**src/rtl/clock_gen_pkg.sv**
```systemverilog
// -----------------------------------------------------------------------------
// clock_gen_pkg
// Shared constants and helpers for the programmable clock divider.
//   DEF_DIV_W  : default width of the divide-ratio path
//   MIN_DIV    : smallest ratio the divider will run at
//   clamp_div  : returns max(div, MIN_DIV); width-agnostic (32-bit in/out)
// -----------------------------------------------------------------------------
package clock_gen_pkg;

    localparam int DEF_DIV_W = 8;
    localparam int MIN_DIV   = 2;

    // Ratios 0 and 1 cannot form a high and a low phase, so they run as 2.
    function automatic logic [31:0] clamp_div(input logic [31:0] div);
        return (div < 32'(MIN_DIV)) ? 32'(MIN_DIV) : div;
    endfunction

endpackage

```
**src/rtl/clock_gen_phase_ctr.sv**
```systemverilog
// -----------------------------------------------------------------------------
// clock_gen_phase_ctr
// Phase counter for clock_gen. r_cnt is the index (0..N-1) of the current
// REF_CLK cycle inside a CLK period; it sits at 0 while the divider is idle.
// Ports:
//   i_clk       : reference clock, rising edge
//   i_rst_n     : asynchronous active-low reset
//   i_clear     : force the count to 0 on this edge (period boundary / idle)
//   i_n         : ratio currently in effect (already clamped, >= 2)
//   o_wrap      : current cycle is the last one of the period (cnt == N-1)
//   o_high_next : cycle after this edge belongs to the high phase
// -----------------------------------------------------------------------------
module clock_gen_phase_ctr
    import clock_gen_pkg::*;
#(
    parameter int DIV_W = DEF_DIV_W
) (
    input  logic             i_clk,
    input  logic             i_rst_n,
    input  logic             i_clear,
    input  logic [DIV_W-1:0] i_n,
    output logic             o_wrap,
    output logic             o_high_next
);

    localparam logic [DIV_W-1:0] ONE = DIV_W'(1);

    logic [DIV_W-1:0] r_cnt;
    logic [DIV_W-1:0] w_cnt_next;
    logic [DIV_W-1:0] w_high_len;

    // ceil(N/2) written as N/2 + N[0] so N = 2^DIV_W-1 cannot overflow.
    assign w_high_len  = (i_n >> 1) + {{(DIV_W-1){1'b0}}, i_n[0]};
    assign w_cnt_next  = i_clear ? '0 : r_cnt + ONE;
    assign o_wrap      = (r_cnt == i_n - ONE);
    assign o_high_next = (w_cnt_next < w_high_len);

    // NOTE: state registers use non-blocking assignments so every flop samples
    // the pre-edge values of its neighbours, independent of evaluation order.
    always_ff @(posedge i_clk or negedge i_rst_n) begin
        if (!i_rst_n) begin
            r_cnt <= '0;
        end else begin
            r_cnt <= w_cnt_next;
        end
    end

endmodule

```
**src/rtl/clock_gen.sv**
```systemverilog
// -----------------------------------------------------------------------------
// clock_gen
// Programmable integer clock divider: CLK = REF_CLK / N, high for ceil(N/2)
// cycles and low for floor(N/2). The ratio is sampled only at a period start,
// and a stop request lets the current period finish, so CLK never glitches.
// Ports:
//   REF_CLK    : free-running reference clock, rising edge
//   RST_N      : asynchronous active-low reset
//   EN         : run request (1 = generate CLK, 0 = stop after this period)
//   DIV        : requested ratio N; 0 and 1 behave as 2
//   CLK        : generated clock, driven straight from a flop
//   DIV_ACTIVE : ratio of the period in progress (post-clamp)
//   RUNNING    : high while a CLK period is in progress
//   TICK       : (only with CLOCK_GEN_TICK_EN) one REF_CLK-cycle pulse that
//                coincides with each CLK rising edge
// Configuration macro: CLOCK_GEN_TICK_EN adds the TICK output.
// -----------------------------------------------------------------------------
module clock_gen
    import clock_gen_pkg::*;
#(
    parameter int DIV_W       = DEF_DIV_W,
    parameter int DEFAULT_DIV = 2
) (
    input  logic             REF_CLK,
    input  logic             RST_N,
    input  logic             EN,
    input  logic [DIV_W-1:0] DIV,
    output logic             CLK,
    output logic [DIV_W-1:0] DIV_ACTIVE,
    output logic             RUNNING
`ifdef CLOCK_GEN_TICK_EN
    ,
    output logic             TICK
`endif
);

    localparam logic [DIV_W-1:0] RESET_DIV = DIV_W'(clamp_div(32'(DEFAULT_DIV)));

    logic             r_clk;
    logic             r_running;
    logic [DIV_W-1:0] r_div_active;

    logic [DIV_W-1:0] w_n_req;
    logic             w_wrap;
    logic             w_high_next;
    logic             w_boundary;
    logic             w_start;

    assign w_n_req = DIV_W'(clamp_div(32'(DIV)));

    // A period may only begin on an edge that closes the previous one, or
    // from idle; anywhere else EN and DIV are ignored.
    assign w_boundary = !r_running || w_wrap;
    assign w_start    = w_boundary && EN;

    clock_gen_phase_ctr #(
        .DIV_W (DIV_W)
    ) u_phase_ctr (
        .i_clk       (REF_CLK),
        .i_rst_n     (RST_N),
        .i_clear     (w_boundary),
        .i_n         (r_div_active),
        .o_wrap      (w_wrap),
        .o_high_next (w_high_next)
    );

    always_ff @(posedge REF_CLK or negedge RST_N) begin
        if (!RST_N) begin
            r_clk        <= 1'b0;
            r_running    <= 1'b0;
            r_div_active <= RESET_DIV;
        end else if (w_start) begin
            r_clk        <= 1'b1;
            r_running    <= 1'b1;
            r_div_active <= w_n_req;
        end else if (w_boundary) begin
            r_clk        <= 1'b0;
            r_running    <= 1'b0;
        end else begin
            r_clk        <= w_high_next;
        end
    end

    assign CLK        = r_clk;
    assign RUNNING    = r_running;
    assign DIV_ACTIVE = r_div_active;

`ifdef CLOCK_GEN_TICK_EN
    logic r_tick;

    always_ff @(posedge REF_CLK or negedge RST_N) begin
        if (!RST_N) begin
            r_tick <= 1'b0;
        end else begin
            r_tick <= w_start;
        end
    end

    assign TICK = r_tick;
`endif

endmodule

```
**config.mk**
```make
export PLATFORM = asap7
export DESIGN_NAME = clock_gen
export DESIGN_NICKNAME = d
export VERILOG_FILES = /design/src/rtl/clock_gen_pkg.sv /design/src/rtl/clock_gen_phase_ctr.sv /design/src/rtl/clock_gen.sv
export SDC_FILE = /design/constraint.sdc
export NUM_CORES = 1
export LEC_CHECK = 0
export ABC_AREA = 1
export ABC_CLOCK_PERIOD_IN_PS = 375
export BUFFER_PORTS_ARGS = -buffer_cell BUFx2_ASAP7_75t_R
export CAP_MARGIN = 0
export CORE_ASPECT_RATIO = 0.75
export CORE_MARGIN = 1
export CORE_UTILIZATION = 40
export CORNER = TC
export CTS_CLUSTER_DIAMETER = 40
export DETAILED_ROUTE_END_ITERATION = 10
export PLACE_DENSITY = 0.71
export SLEW_MARGIN = 25
export SYNTH_ARGS = -nofsm -noshare
export SYNTH_HDL_FRONTEND = slang
export SYNTH_SLANG_ARGS = --single-unit
```
**constraint.sdc**
```tcl
# times in ps, capacitances in fF
create_clock -name REF_CLK -period 375 [get_ports REF_CLK]
set_input_delay 37.5 -clock REF_CLK [delete_from_list [all_inputs] [get_ports REF_CLK]]
set_output_delay 37.5 -clock REF_CLK [all_outputs]
set_load 10 [all_outputs]
```
## Word-level counts from Yosys, hierarchy flattened

Cells that the tools add are included.

| storage, ports and cells | value |
|---|---|
| register bits after elaboration | 18 |
| output and inout bits | 10 |
| logic and storage cells | 20 |

| operators by class | value |
|---|---|
| add/sub/neg operators | 3 |
| $lt $le $gt $ge | 2 |
| equality and inequality tests | 1 |
| muxes and demuxes | 6 |
| reduce and logical (&&, ||, !) cells | 4 |

Operators with widths:

| operator | number |
|---|---|
| two-way mux 8 bit | 2 |
| adder 7 x 1 -> 8 bit | 1 |
| adder 8 x 1 -> 8 bit (second input constant) | 1 |
| == test 8 bit | 1 |
| < comparator 8 x 2 -> 1 bit (second input constant) | 1 |
| < comparator 8 bit | 1 |
| subtractor 8 x 1 -> 8 bit (second input constant) | 1 |
| two-way mux 1 bit | 4 |
| nonzero test 2 bit | 1 |
| logical AND 1 bit | 1 |
| zero test 1 bit | 1 |
| logical OR 1 bit | 1 |

## Longest topological paths before layout

Gate-level depths: netlist of run 1.

| logic depth | value |
|---|---|
| depth in word-level cells | 7 |
| depth in mapped cells | 17 |

## Hierarchy

Synthesis of run 1 repeated with hierarchy kept, for this count alone.

| unflattened totals | value |
|---|---|
| cell total of the unflattened synthesis | 191 |
| area, all modules | 24.159 µm² |

Modules (own cells, without submodules):

| module | instances | cells each | area each (µm²) |
|---|---|---|---|
| clock_gen_phase_ctr | 1 | 135 | 16.621 |
| clock_gen | 1 | 56 | 7.538 |

## Worst setup path before layout of run 1

Ideal clock, no wire load.

| timing path | value |
|---|---|
| kind | register to register |
| start point | register r_div_active[4], in the netlist DIV_ACTIVE[4] |
| end point | register r_clk, in the netlist CLK |
| library setup time | 23.4 ps |
| arrival time | 361.4 ps |
| required time | 351.6 ps |
| slack | -9.8 ps |
| cell stages (with the launch flop) | 16 |
| clock period less this slack | 384.8 ps |
| path through | DFFASRHQNx1 -> BUFx6f -> INVx1 -> OAI21x1 -> NAND2x1 -> XNOR2x2 -> INVx1 -> NAND2x2 -> OAI21x1 -> BUFx6f -> OAI21x1 -> NAND2x1 -> NOR2x1 -> NAND2x1 -> NOR2x1 -> OAI21x1 |

| between the ends | value |
|---|---|
| word-level cells in the longest chain between the ends | 7 |
| elaborated cells between the ends (all ways) | 9 |
| classes of those cells | 2 x add/sub; 1 x order compare; 1 x eq/ne; 3 x mux; 2 x reduce/logical |

Ends and longest elaborated chain:

| item | RTL line | source |
|---|---|---|
| start: declaration | clock_gen.sv:41 | `logic [DIV_W-1:0] r_div_active;` |
| start signal: assignment | clock_gen.sv:75 | `r_div_active <= w_n_req;` |
| subtractor 8 x 1 -> 8 bit | clock_gen_phase_ctr.sv:35 | `assign o_wrap = (r_cnt == i_n - ONE);` |
| == test 8 bit | clock_gen_phase_ctr.sv:35 |  |
| logical OR 1 bit | clock_gen.sv:53 | `assign w_boundary = !r_running \|\| w_wrap;` |
| two-way mux 8 bit | clock_gen_phase_ctr.sv:34 | `assign w_cnt_next = i_clear ? '0 : r_cnt + ONE;` |
| < comparator 8 bit | clock_gen_phase_ctr.sv:36 | `assign o_high_next = (w_cnt_next < w_high_len);` |
| two-way mux 1 bit | clock_gen.sv:76 | `end else if (w_boundary) begin` |
| two-way mux 1 bit * | clock_gen.sv:72 | `end else if (w_start) begin` |
| end signal: assignment | clock_gen.sv:80 | `r_clk <= w_high_next;` |
| end: declaration | clock_gen.sv:39 | `logic r_clk;` |

Every way passes the cells marked *; elsewhere a longest branch is shown, timed or not.
A chain may end at the register's enable or synchronous reset.

## Worst setup path after layout of run 1

| timing path | value |
|---|---|
| start point | register r_div_active[0], in the netlist DIV_ACTIVE[0] |
| end point | register r_clk, in the netlist CLK |

The elaborated chain is that of the path after synthesis.

==> results of run 1 <==
## logic make-up (layout without fill, tap and decap cells)
family	count (synthesis)	after routing	synth area share
AOI/OAI and AO/OA	36	36	0.152
xor gates and xnor gates	18	18	0.115
adders and majority gates	1	1	0.00517
buffers and inverters	48	108	0.124
DFF	18	18	0.269
other	1	18	0.00172
and+or+nand+nor	81	81	0.334
## where the power goes
part,switching [mW],internal [mW]
clock network,0.0189,0.0172
logic,0.339,0.278
registers,0.0260,0.0970
total,0.383,0.393
## synth_stat cells
library cell / instances
BUFx3: 1
BUFx12f: 1
AND2x4: 1
AOI21x1: 9
NOR2x2: 5
NAND3x2: 1
TIEHIx1: 1
XNOR2x2: 3
INVx2: 6
AND2x2: 6
INVx3: 1
OR3x1: 3
OA21x2: 2
NOR2x1: 26
XOR2x2: 13
NAND2x2: 3
OAI21x1: 14
NAND2x1: 24
NOR3x1: 1
INVx1: 32
AO21x1: 11
BUFx4f: 2
DFFASRHQNx1: 18
BUFx6f: 5
XOR2x1: 2
MAJx2: 1
AND3x1: 3
NAND3x1: 8
## state kept, by name (all words and copies together) (netlist names)
register and cells:
DIV_ACTIVE 8, RUNNING 1, u_phase_ctr.r_cnt 8, CLK 1
## worst min-delay path by stage
stage           start  slack [ps]  cells past startpoint              endpoint
3_5_place_dp    RST_N          52                      1  u_phase_ctr.r_cnt[2]
6_report       DIV[5]           7                      2         DIV_ACTIVE[5]
4_1_cts        DIV[5]           7                      2         DIV_ACTIVE[5]
2_1_floorplan   RST_N          11                      0         DIV_ACTIVE[1]
3_3_place_gp    RST_N          51                      1  u_phase_ctr.r_cnt[1]
5_1_grt        DIV[5]           5                      2         DIV_ACTIVE[5]
## per-layer routing
layer | wire (um) | track usage | vias to the layer above
M6 | 0 | 0 | 0
M5 | 7 | 0.0104 | 0
M3 | 200 | 0.109 | 47
M1 | - | - | 743
M2 | 201 | 0.146 | 935
M7 | 0 | 0 | -
M4 | 29 | 0.0188 | 10
## final cells by class
type | count | area [sq um]
multi-input combinational | 136 | 15.7
inverter | 39 | 1.87
clock buffer | 4 | 0.394
fill | 357 | 28.6
tie | 18 | 0.787
timing repair buffer | 65 | 5.90
tap | 50 | 1.46
sequential | 18 | 6.82
## what timing repair did
item,CTS,global route
pin swaps,11,13
endpoints found under the hold margin,17,0
gates resized for setup,4,3
hold buffers,1,0
setup buffers,5,7
endpoints found under the setup margin,4,3
## through the flow
stage	hold slack (ps)	setup slack (ps)
2_1_floorplan	10.8	0.260
3_3_place_gp	51.5	-14.7
3_5_place_dp	52.1	-24.8
4_1_cts	6.91	-6.78
5_1_grt	5.14	-17.0
6_report	6.98	-1.04
==> out/metrics.csv, run 1 <==
stage,metric,value,unit
worst_setup_path,R2R setup slack,-1,ps
flow_run,max cap viols,0,
detailed_routing,Routed Antenna Nets,0,
worst_setup_path,Worst path slowest cell,DFFASRHQNx1,
detailed_routing,total routed wirelength,439,um
timing,RSZ-0062 raised after global routing,true,
worst_setup_path,max incr delay on CP,65,ps
worst_setup_path,CP Launch Type,flip-flop,
worst_setup_path,"Arr. time, crit path",406,ps
timing,FMAX,2.66,GHz
synth,"top cells by area, synth","DFFASRHQNx1, NOR2x1, NAND2x1",
pwr,maximum VDD drop,5.34,mV
worst_setup_path,Worst Setup EP,CLK,
run_status,violated checks,negative setup slack,
synth,"Seq/Total Area, Yosys",0.269,
timing,final worst slack,-1.04,ps
timing,fin. max-slew vios,0,
placement,Area after DPL,30.7,sq um
synth,distinct cell type count after synthesis,28,
synth,"flops & latches, synth",18,
placement,PortBufs,20,
worst_setup_path,Critical path buffers and inverters,5,
floorplanning,starting density of the core,0.412,
timing,# setup viols final,1,
synth,post-synth top area share,0.269,
timing,post-route clock skew,3.83,ps
layout,"most common cell after layout, fill and taps aside",BUFx3,
worst_setup_path,worst r2r src,DIV_ACTIVE[0],
pwr,PD cells,23500,nW/um^2
floorplanning,row count,25,
worst_setup_path,WS Path Type,reg -> reg,
worst_setup_path,r2r worst-path depth,17,
floorplanning,IO Count,21,
detailed_routing,WL/cell,1.33,um
floorplanning,Die Area,99.6,sq um
timing,minimum clock period,376,ps
cts,clock latency reported for the late side of the worst-skew pair,46,ps
layout,final core utilization,0.535,
worst_setup_path,crit path cell chain,BUFx6f -> NAND2x2 -> NOR2x2 -> BUFx3 -> AOI21x1 -> OAI21x1 -> NAND2x1 -> INVx1 -> NOR2x1 -> AOI21x1 -> BUFx6f -> NAND3x2 -> BUFx3 -> OAI21x1 -> AOI21x1 -> NOR2x1 -> OAI21x1,
cts,Root Buffer,BUFx2,
layout,Layout Nets,292,
min_path,worst hold path type,in -> reg,
synth,Yosys warnings,1,
worst_setup_path,worst-path maximum fanout,5,
timing,fin crit share,1.00,
layout,final instance area,33.0,sq um
cts,Max Root-Sink Buffers,2,
cts,number of CTS-inserted buffers,3,
pwr,Leak Pwr,26.7,nW
cts,Clock Sinks,18,
synth,Synth Cell Area,25.4,sq um
timing,worst slew pin tran,83.3,ps
global_routing,largest net degree at the start of global routing,19,
cts,Worst-path clk slew,34,ps
worst_setup_path,CP startpoint,DIV_ACTIVE[0],
synth,Syn Area/Cell,0.125,sq um
worst_setup_path,Worst Setup End Kind,flip-flop,
global_routing,first-pass GRT wire length,748,um
layout,most frequent cells in the layout,"BUFx3, INVx1, NOR2x1, BUFx2, NAND2x1",
timing,Final Hold Viols,0,
placement,detailed placement HPWL,375,um
pwr,Tot Pwr,0.776,mW
global_routing,gr ovfl total,0,
cts,CTS tree,done,
global_routing,GR Util All Layers,0.0586,
layout,Synth-to-Final Area Change,30.0,%
detailed_routing,DR pass1 iterations,2,
cts,H-Tree Depth,1,
floorplanning,Core Area,61.6,sq um
timing,headroom to the max-slew limit,0.740,
worst_setup_path,"delay-heaviest family, CP",buffers and inverters,
floorplanning,die height,8.90,um
global_routing,vias in the first global route,1718,
timing,setup TNS,-1.04,ps
detailed_routing,DRT iter0 DRCs,13,
layout,number of diodes,0,
floorplanning,Die Span X,11.2,um
layout,fraction of layout cells with a size suffix above 1,0.418,
synth,post-synthesis instance total,203,
placement,GPL Wtd Cong,0.524,
worst_setup_path,Worst path depth,17,
worst_setup_path,Worst Path Required,405,ps
detailed_routing,routed vias,1735,
worst_setup_path,r2r endpoint,CLK,
detailed_routing,vias per cell,5.26,
synth,biggest area consumer among synthesized cells,DFFASRHQNx1,
run_status,outcome,"complete, but fails checks",
placement,placed cell count,313,
detailed_routing,drt drc,0,
layout,fin cells,330,
Note: power is estimated with default switching activity, not from simulation.
==> run 2, diff against run 1 <==
--- a/config.mk
+++ b/config.mk
@@ -7,7 +7,6 @@
 export LEC_CHECK = 0
 export ABC_AREA = 1
 export ABC_CLOCK_PERIOD_IN_PS = 375
-export BUFFER_PORTS_ARGS = -buffer_cell BUFx2_ASAP7_75t_R
 export CAP_MARGIN = 0
 export CORE_ASPECT_RATIO = 0.75
 export CORE_MARGIN = 1
@@ -15,7 +14,8 @@
 export CORNER = TC
 export CTS_CLUSTER_DIAMETER = 40
 export DETAILED_ROUTE_END_ITERATION = 10
-export PLACE_DENSITY = 0.71
+export DONT_BUFFER_PORTS = 1
+export PLACE_DENSITY = 0.68
 export SLEW_MARGIN = 25
 export SYNTH_ARGS = -nofsm -noshare
 export SYNTH_HDL_FRONTEND = slang
==> run 2 against run 1 <==
Against the previous run: die area is the same; via count down 1.4%; sequential power is essentially flat; final cell count decreased by 4.8%; the run still ends with negative setup slack unresolved; wire length stayed put; register-to-register slack worse by 12 ps; non-clock buffer count decreased by 17; critical path depth is 3 lower; combinational power fell by 4.4%; setup slack got worse by 12 ps; largest power group unchanged; fmax decreased by 3.1%; largest cell class unchanged; power is 3.3% lower.
==> out/metrics.csv, run 2 (synthesis gave the netlist of run 1 again) <==
stage,metric,value,unit,change
run_status,outcome,"complete, but fails checks",,
run_status,violated checks,negative setup slack,,
global_routing,vias in the first global route,1632,,-5.0%
detailed_routing,M3 WL post-DR,196,um,-2.0%
worst_setup_path,Critical path buffers and inverters,2,,-3
detailed_routing,routed vias,1710,,-1.4%
worst_setup_path,worst-path maximum fanout,7,,+2
detailed_routing,WL/cell,1.40,um,+5.1%
timing,RSZ-0062 raised after global routing,true,,
detailed_routing,drt drc,0,,unchanged
layout,Layout Nets,276,,-5.5%
pwr,Leak Pwr,24.4,nW,-8.5%
min_path,worst hold start,EN,,
timing,FMAX,2.58,GHz,-3.1%
cts,CTS tree,done,,
floorplanning,Die Span X,11.2,um,unchanged
placement,PortBufs,0,,-100%
detailed_routing,wl on M2,198,um,-1.5%
worst_setup_path,crit path cell chain,BUFx6f -> NAND3x2 -> OAI21x1 -> NAND2x1 -> XNOR2x2 -> INVx2 -> NAND2x2 -> OAI21x1 -> OAI21x1 -> NAND2x1 -> NOR2x1 -> NAND2x1 -> NOR2x1 -> OAI21x1,,
cts,H-Tree Depth,1,,unchanged
cts,Root Buffer,BUFx2,,
layout,number of diodes,0,,unchanged
detailed_routing,vias per cell,5.45,,+3.6%
layout,most frequent cells in the layout,"BUFx3, INVx1, NOR2x1, NAND2x1",,
floorplanning,IO Count,21,,unchanged
detailed_routing,Routed Antenna Nets,0,,unchanged
floorplanning,Die Area,99.6,sq um,unchanged
worst_setup_path,WS Path Type,reg -> reg,,
layout,fill cell count,322,,-9.8%
flow_run,max cap viols,0,,unchanged
timing,fin. max-slew vios,0,,unchanged
layout,final instance area,31.5,sq um,-4.4%
worst_setup_path,Worst path depth,14,,-3
worst_setup_path,"Arr. time, crit path",420,ps,+14 ps
worst_setup_path,Worst Setup End Kind,flip-flop,,
global_routing,first-pass GRT wire length,763,um,+2.0%
global_routing,largest net degree at the start of global routing,19,,unchanged
pwr,PD cells,23800,nW/um^2,+1.2%
pwr,maximum VDD drop,4.91,mV,-8.0%
worst_setup_path,r2r worst-path depth,14,,-3
worst_setup_path,Worst path slowest cell,DFFASRHQNx1,,
timing,final worst slack,-13.3,ps,-12.2 ps
layout,fraction of layout cells with a size suffix above 1,0.379,,-0.0391
timing,minimum clock period,388,ps,+12.2 ps
floorplanning,die height,8.90,um,unchanged
layout,final core utilization,0.512,,-0.0237
cts,clock latency reported for the late side of the worst-skew pair,47,ps,about the same
timing,headroom to the max-slew limit,0.699,,-0.0406
worst_setup_path,critical path's most frequent cell,OAI21x1,,
timing,fin crit share,1.04,,+0.0326
min_path,hold path cells,2,,unchanged
worst_setup_path,R2R setup slack,-13,ps,-12 ps
worst_setup_path,Worst Path Required,407,ps,+2 ps
cts,Worst-path clk slew,34,ps,about the same
detailed_routing,DRT iter0 DRCs,5,,-8
floorplanning,row count,25,,unchanged
floorplanning,starting density of the core,0.412,,unchanged
timing,post-route clock skew,3.88,ps,+0.0487 ps
placement,worst slack at placement,-26.9,ps,-2.11 ps
placement,GPL Wtd Cong,0.534,,+1.9%
worst_setup_path,r2r endpoint,CLK,,
cts,Max Root-Sink Buffers,2,,unchanged
cts,number of CTS-inserted buffers,3,,unchanged
timing,Final Hold Viols,0,,unchanged
global_routing,GR Util All Layers,0.0615,,+0.00291
timing,worst slew pin tran,96.3,ps,+13.0 ps
cts,Clock Sinks,18,,unchanged
global_routing,gr ovfl total,0,,unchanged
detailed_routing,total routed wirelength,439,um,unchanged
worst_setup_path,"delay-heaviest family, CP",simple AND/OR/NAND/NOR gates,,
placement,detailed placement HPWL,361,um,-3.7%
detailed_routing,DR WL M4,36,um,+24%
min_path,worst hold path type,in -> reg,,
layout,Synth-to-Final Area Change,24.3,%,
worst_setup_path,CP Launch Type,flip-flop,,
worst_setup_path,worst r2r src,DIV_ACTIVE[0],,
worst_setup_path,max incr delay on CP,70,ps,+5 ps
detailed_routing,DR pass1 iterations,2,,unchanged
layout,"most common cell after layout, fill and taps aside",BUFx3,,
floorplanning,Core Area,61.6,sq um,unchanged
min_path,WHS Endpoint,RUNNING,,
placement,Area after DPL,29.3,sq um,-4.7%
timing,# setup viols final,6,,+5
[run 2: changes by cell type in the layout (fill, tap and decap cells not counted)]
cell / previous run / this run
NAND3x1: 6 / 7
NOR2x2: 5 / 6
BUFx2: 24 / 12
INVx2: 7 / 8
NAND2x1: 22 / 23
NAND2x2: 5 / 4
NAND3x2: 3 / 2
BUFx3: 35 / 32
BUFx6f: 9 / 7
INVx1: 30 / 29
[run 2: stage by stage]
| step | power [mW] | setup TNS [ps] | hold slack [ps] | instances |
|---|---|---|---|---|
| floorplan | 0.613 | 0 | 10.8 | 220 |
| global placement | 0.687 | -81.0 | 14.4 | 292 |
| detailed placement | 0.690 | -103 | 14.8 | 292 |
| CTS | 0.751 | -59.8 | 4.13 | 313 |
| global route | 0.780 | -156 | 2.75 | 314 |
| finish | 0.751 | -34.2 | 4.26 | 314 |
[run 2: per-layer routing]
layer,global-route usage,part of all wire,up-vias
M7,0,0,-
M6,0,0,0
M5,0.0156,0.018,0
M4,0.0241,0.082,9
M3,0.111,0.45,67
M2,0.150,0.45,922
M1,-,-,712
[run 2: worst max path at each step]
stage	startpoint	end	slack (ps)
after detailed placement	DIV_ACTIVE[1]	CLK	-27
after floorplan	DIV_ACTIVE[0]	CLK	0.3
after CTS	DIV_ACTIVE[1]	CLK	-14
final	DIV_ACTIVE[0]	CLK	-13
after global placement	DIV_ACTIVE[1]	CLK	-24
after global routing	DIV_ACTIVE[1]	CLK	-30
[run 2: power breakdown]
| group | internal [mW] | switching (mW) | total [mW] |
|---|---|---|---|
| clock network | 0.0172 | 0.0190 | 0.0362 |
| registers | 0.0970 | 0.0270 | 0.124 |
| logic | 0.259 | 0.331 | 0.590 |
[run 2: what timing repair did]
| item | in CTS | in global routing |
|---|---|---|
| endpoints found under the setup margin | 8 | 9 |
| hold buffers | 9 | 0 |
| endpoints found under the hold margin | 25 | 0 |
| pin swaps | 15 | 9 |
| resized for setup | 6 | 2 |
| gates cloned | 1 | 0 |
| setup buffers | 7 | 1 |
[run 2: layout make-up]
cell class                 instances  area [sq um]  share of cell area
multi-input combinational        137          15.7               0.498
clock buffer                       4         0.394              0.0125
timing repair buffer              48          4.48               0.142
tie                               18         0.787              0.0250
tap                               50          1.46              0.0463
sequential                        18          6.82               0.216
inverter                          39          1.88              0.0597
==> run 3, diff against run 2 <==
--- a/config.mk
+++ b/config.mk
@@ -15,6 +15,7 @@
 export CTS_CLUSTER_DIAMETER = 40
 export DETAILED_ROUTE_END_ITERATION = 10
 export DONT_BUFFER_PORTS = 1
+export GPL_TIMING_DRIVEN = 0
 export PLACE_DENSITY = 0.68
 export SLEW_MARGIN = 25
 export SYNTH_ARGS = -nofsm -noshare
==> constraint.sdc (replaced) <==
# times in ps, capacitances in fF
create_clock -name REF_CLK -period 375 [get_ports REF_CLK]
set_input_delay 18.75 -clock REF_CLK [delete_from_list [all_inputs] [get_ports REF_CLK]]
set_output_delay 18.75 -clock REF_CLK [all_outputs]
set_load 10 [all_outputs]
==> run 3 against run 2 <==
Against the previous run: sequential share of layout area grew 0.75 points; non-clock buffer count fell by 11; the flow still finishes with violations (negative setup slack); register-to-register slack better by 10 ps; via count is 6.1% lower; hold slack got worse by 2.7 ps; critical path depth rose by 3.
==> out/metrics.csv, run 3 (synthesis gave the netlist of run 1 again) <==
stage,metric,value,unit,change
cts,CTS tree,done,,
run_status,outcome,"complete, but fails checks",,
timing,headroom to the max-slew limit,0.656,,-0.0434
detailed_routing,Routed Antenna Nets,0,,unchanged
timing,FMAX,2.65,GHz,+2.8%
global_routing,gr ovfl total,0,,unchanged
timing,fin. max-slew vios,0,,unchanged
detailed_routing,vias per cell,5.31,,-2.4%
cts,Max Root-Sink Buffers,2,,unchanged
timing,Final Hold Viols,0,,unchanged
timing,final worst slack,-2.81,ps,+10.5 ps
detailed_routing,WL/cell,1.35,um,-3.4%
worst_setup_path,"Arr. time, crit path",407,ps,-13 ps
timing,fin crit share,1.01,,-0.0279
layout,Synth-to-Final Area Change,20.1,%,
worst_setup_path,WS Path Type,reg -> reg,,
worst_setup_path,CP Launch Type,flip-flop,,
worst_setup_path,worst r2r src,DIV_ACTIVE[0],,
worst_setup_path,max incr delay on CP,65,ps,-5 ps
floorplanning,starting density of the core,0.412,,unchanged
placement,GPL Wtd Cong,0.514,,-3.7%
worst_setup_path,Worst Path Required,404,ps,-3 ps
layout,fraction of layout cells with a size suffix above 1,0.345,,-0.0335
layout,Multi-input gate area,15.5,sq um,-1.4%
run_status,violated checks,negative setup slack,,
placement,PortBufs,0,,unchanged
detailed_routing,total routed wirelength,408,um,-7.1%
cts,Clock Sinks,18,,unchanged
pwr,Tot Pwr,0.699,mW,-6.9%
detailed_routing,drt drc,0,,unchanged
layout,most frequent cells in the layout,"INVx1, NOR2x1, BUFx2, NAND2x1",,
global_routing,largest net degree at the start of global routing,18,,-1
cts,Worst-path clk slew,34,ps,about the same
pwr,PD cells,22900,nW/um^2,-3.7%
worst_setup_path,crit path cell chain,BUFx12 -> NAND2x2 -> NOR2x2 -> NAND2x1 -> NAND2x1 -> XNOR2x2 -> INVx2 -> NAND2x2 -> OAI21x1 -> BUFx6f -> NOR2x2 -> NAND2x2 -> NAND2x1 -> NOR2x1 -> NAND2x1 -> NOR2x1 -> OAI21x1,,
timing,worst slew pin tran,110,ps,+13.9 ps
detailed_routing,DRT iter0 DRCs,30,,+25
detailed_routing,wl on M2,194,um,-2.0%
timing,post-route clock skew,4.20,ps,+0.321 ps
floorplanning,Die Area,99.6,sq um,unchanged
detailed_routing,DR pass1 iterations,4,,+2
cts,clock latency reported for the late side of the worst-skew pair,46,ps,about the same
floorplanning,IO Count,21,,unchanged
global_routing,GR Util All Layers,0.0543,,-0.00721
timing,# setup viols final,1,,-5
global_routing,first-pass GRT wire length,682,um,-11%
cts,number of CTS-inserted buffers,3,,unchanged
detailed_routing,DR WL M4,37,um,+2.8%
timing,RSZ-0062 raised after global routing,true,,
cts,Root Buffer,BUFx2,,
pwr,maximum VDD drop,5.18,mV,+5.3%
floorplanning,Core Area,61.6,sq um,unchanged
layout,fill cell count,321,,-0.31%
layout,Layout Nets,264,,-4.3%
min_path,worst hold path type,in -> async,,
layout,"most common cell after layout, fill and taps aside",INVx1,,
pwr,Leak Pwr,22.7,nW,-6.9%
floorplanning,row count,25,,unchanged
floorplanning,Die Span X,11.2,um,unchanged
layout,number of diodes,0,,unchanged
timing,Hold WS,1.59,ps,-2.67 ps
worst_setup_path,Worst path slowest cell,DFFASRHQNx1,,
cts,H-Tree Depth,1,,unchanged
global_routing,vias in the first global route,1529,,-6.3%
worst_setup_path,critical path's most frequent cell,NAND2x1,,
worst_setup_path,r2r worst-path depth,17,,+3
floorplanning,die height,8.90,um,unchanged
timing,minimum clock period,378,ps,-10.5 ps
detailed_routing,M3 WL post-DR,168,um,-14%
placement,detailed placement HPWL,328,um,-9.2%
layout,FF/Latch Area,6.82,sq um,unchanged
worst_setup_path,CP startpoint,DIV_ACTIVE[0],,
worst_setup_path,worst-path maximum fanout,8,,+1
detailed_routing,routed vias,1605,,-6.1%
flow_run,max cap viols,0,,unchanged
worst_setup_path,Worst Setup End Kind,flip-flop,,
run 3: power breakdown:
| part | total [mW] | leakage [nW] | switching, mW | internal (mW) |
|---|---|---|---|---|
| clock | 0.0359 | 0.443 | 0.0187 | 0.0172 |
| combinational | 0.542 | 19.0 | 0.320 | 0.222 |
| sequential | 0.121 | 3.27 | 0.0235 | 0.0970 |
| total | 0.699 | 22.7 | 0.362 | 0.336 |
run 3: cell type report:
class / instances / area share
multi-input combinational: 136 / 0.508
buffer: 9 / 0.0450
inverter: 39 / 0.0646
tap: 50 / 0.0478
clock buffer: 4 / 0.0129
tie: 18 / 0.0258
sequential: 18 / 0.224
timing repair buffer: 28 / 0.0718
run 3: path summary, 6_finish.rpt:
check                      slack [ps]              endpoint
setup / recovery                   -3                   CLK
hold / removal                      2         DIV_ACTIVE[1]
setup reg to reg                   -3                   CLK
hold reg to reg                    88  u_phase_ctr.r_cnt[5]
max in group asynchronous         307  u_phase_ctr.r_cnt[4]
min in group REF_CLK                3         DIV_ACTIVE[4]
run 3: critical path: cells and delay by family (launching register included):
kind / cells / cell delay [ps]
buffers and inverters: 3 / 72
DFF: 1 / 65
xor gates and xnor gates: 1 / 33
AOI/OAI and AO/OA: 2 / 24
and+or+nand+nor: 11 / 160
run 3: per-layer routing:
metal / share of wire / up-vias / track usage
M5: 0.017 / 0 / 0.0139
M6: 0 / 0 / 0
M3: 0.41 / 58 / 0.0945
M1: - / 688 / -
M4: 0.091 / 11 / 0.0217
M7: 0 / - / 0
M2: 0.48 / 848 / 0.136
run 3: what timing repair did:
action / CTS / global route
pin swaps: 4 / 2
endpoints found under the setup margin: 9 / 7
setup buffers: 4 / 2
endpoints found under the hold margin: 27 / 0
gates resized for setup: 10 / 4
hold buffers: 22 / 0
run 3: per-stage QoR:
step	utilization	instances	instance area [sq um]	setup TNS (ps)	setup slack (ps)
global route	0.495	302	30.5	-17.7	-17.7
finish	0.495	302	30.5	-2.81	-2.81
global placement	0.448	270	27.6	-68.4	-24.6
CTS	0.489	300	30.2	-7.51	-7.51
detailed placement	0.448	270	27.6	-76.6	-26.7
floorplan	-	220	26.1	0	0.260
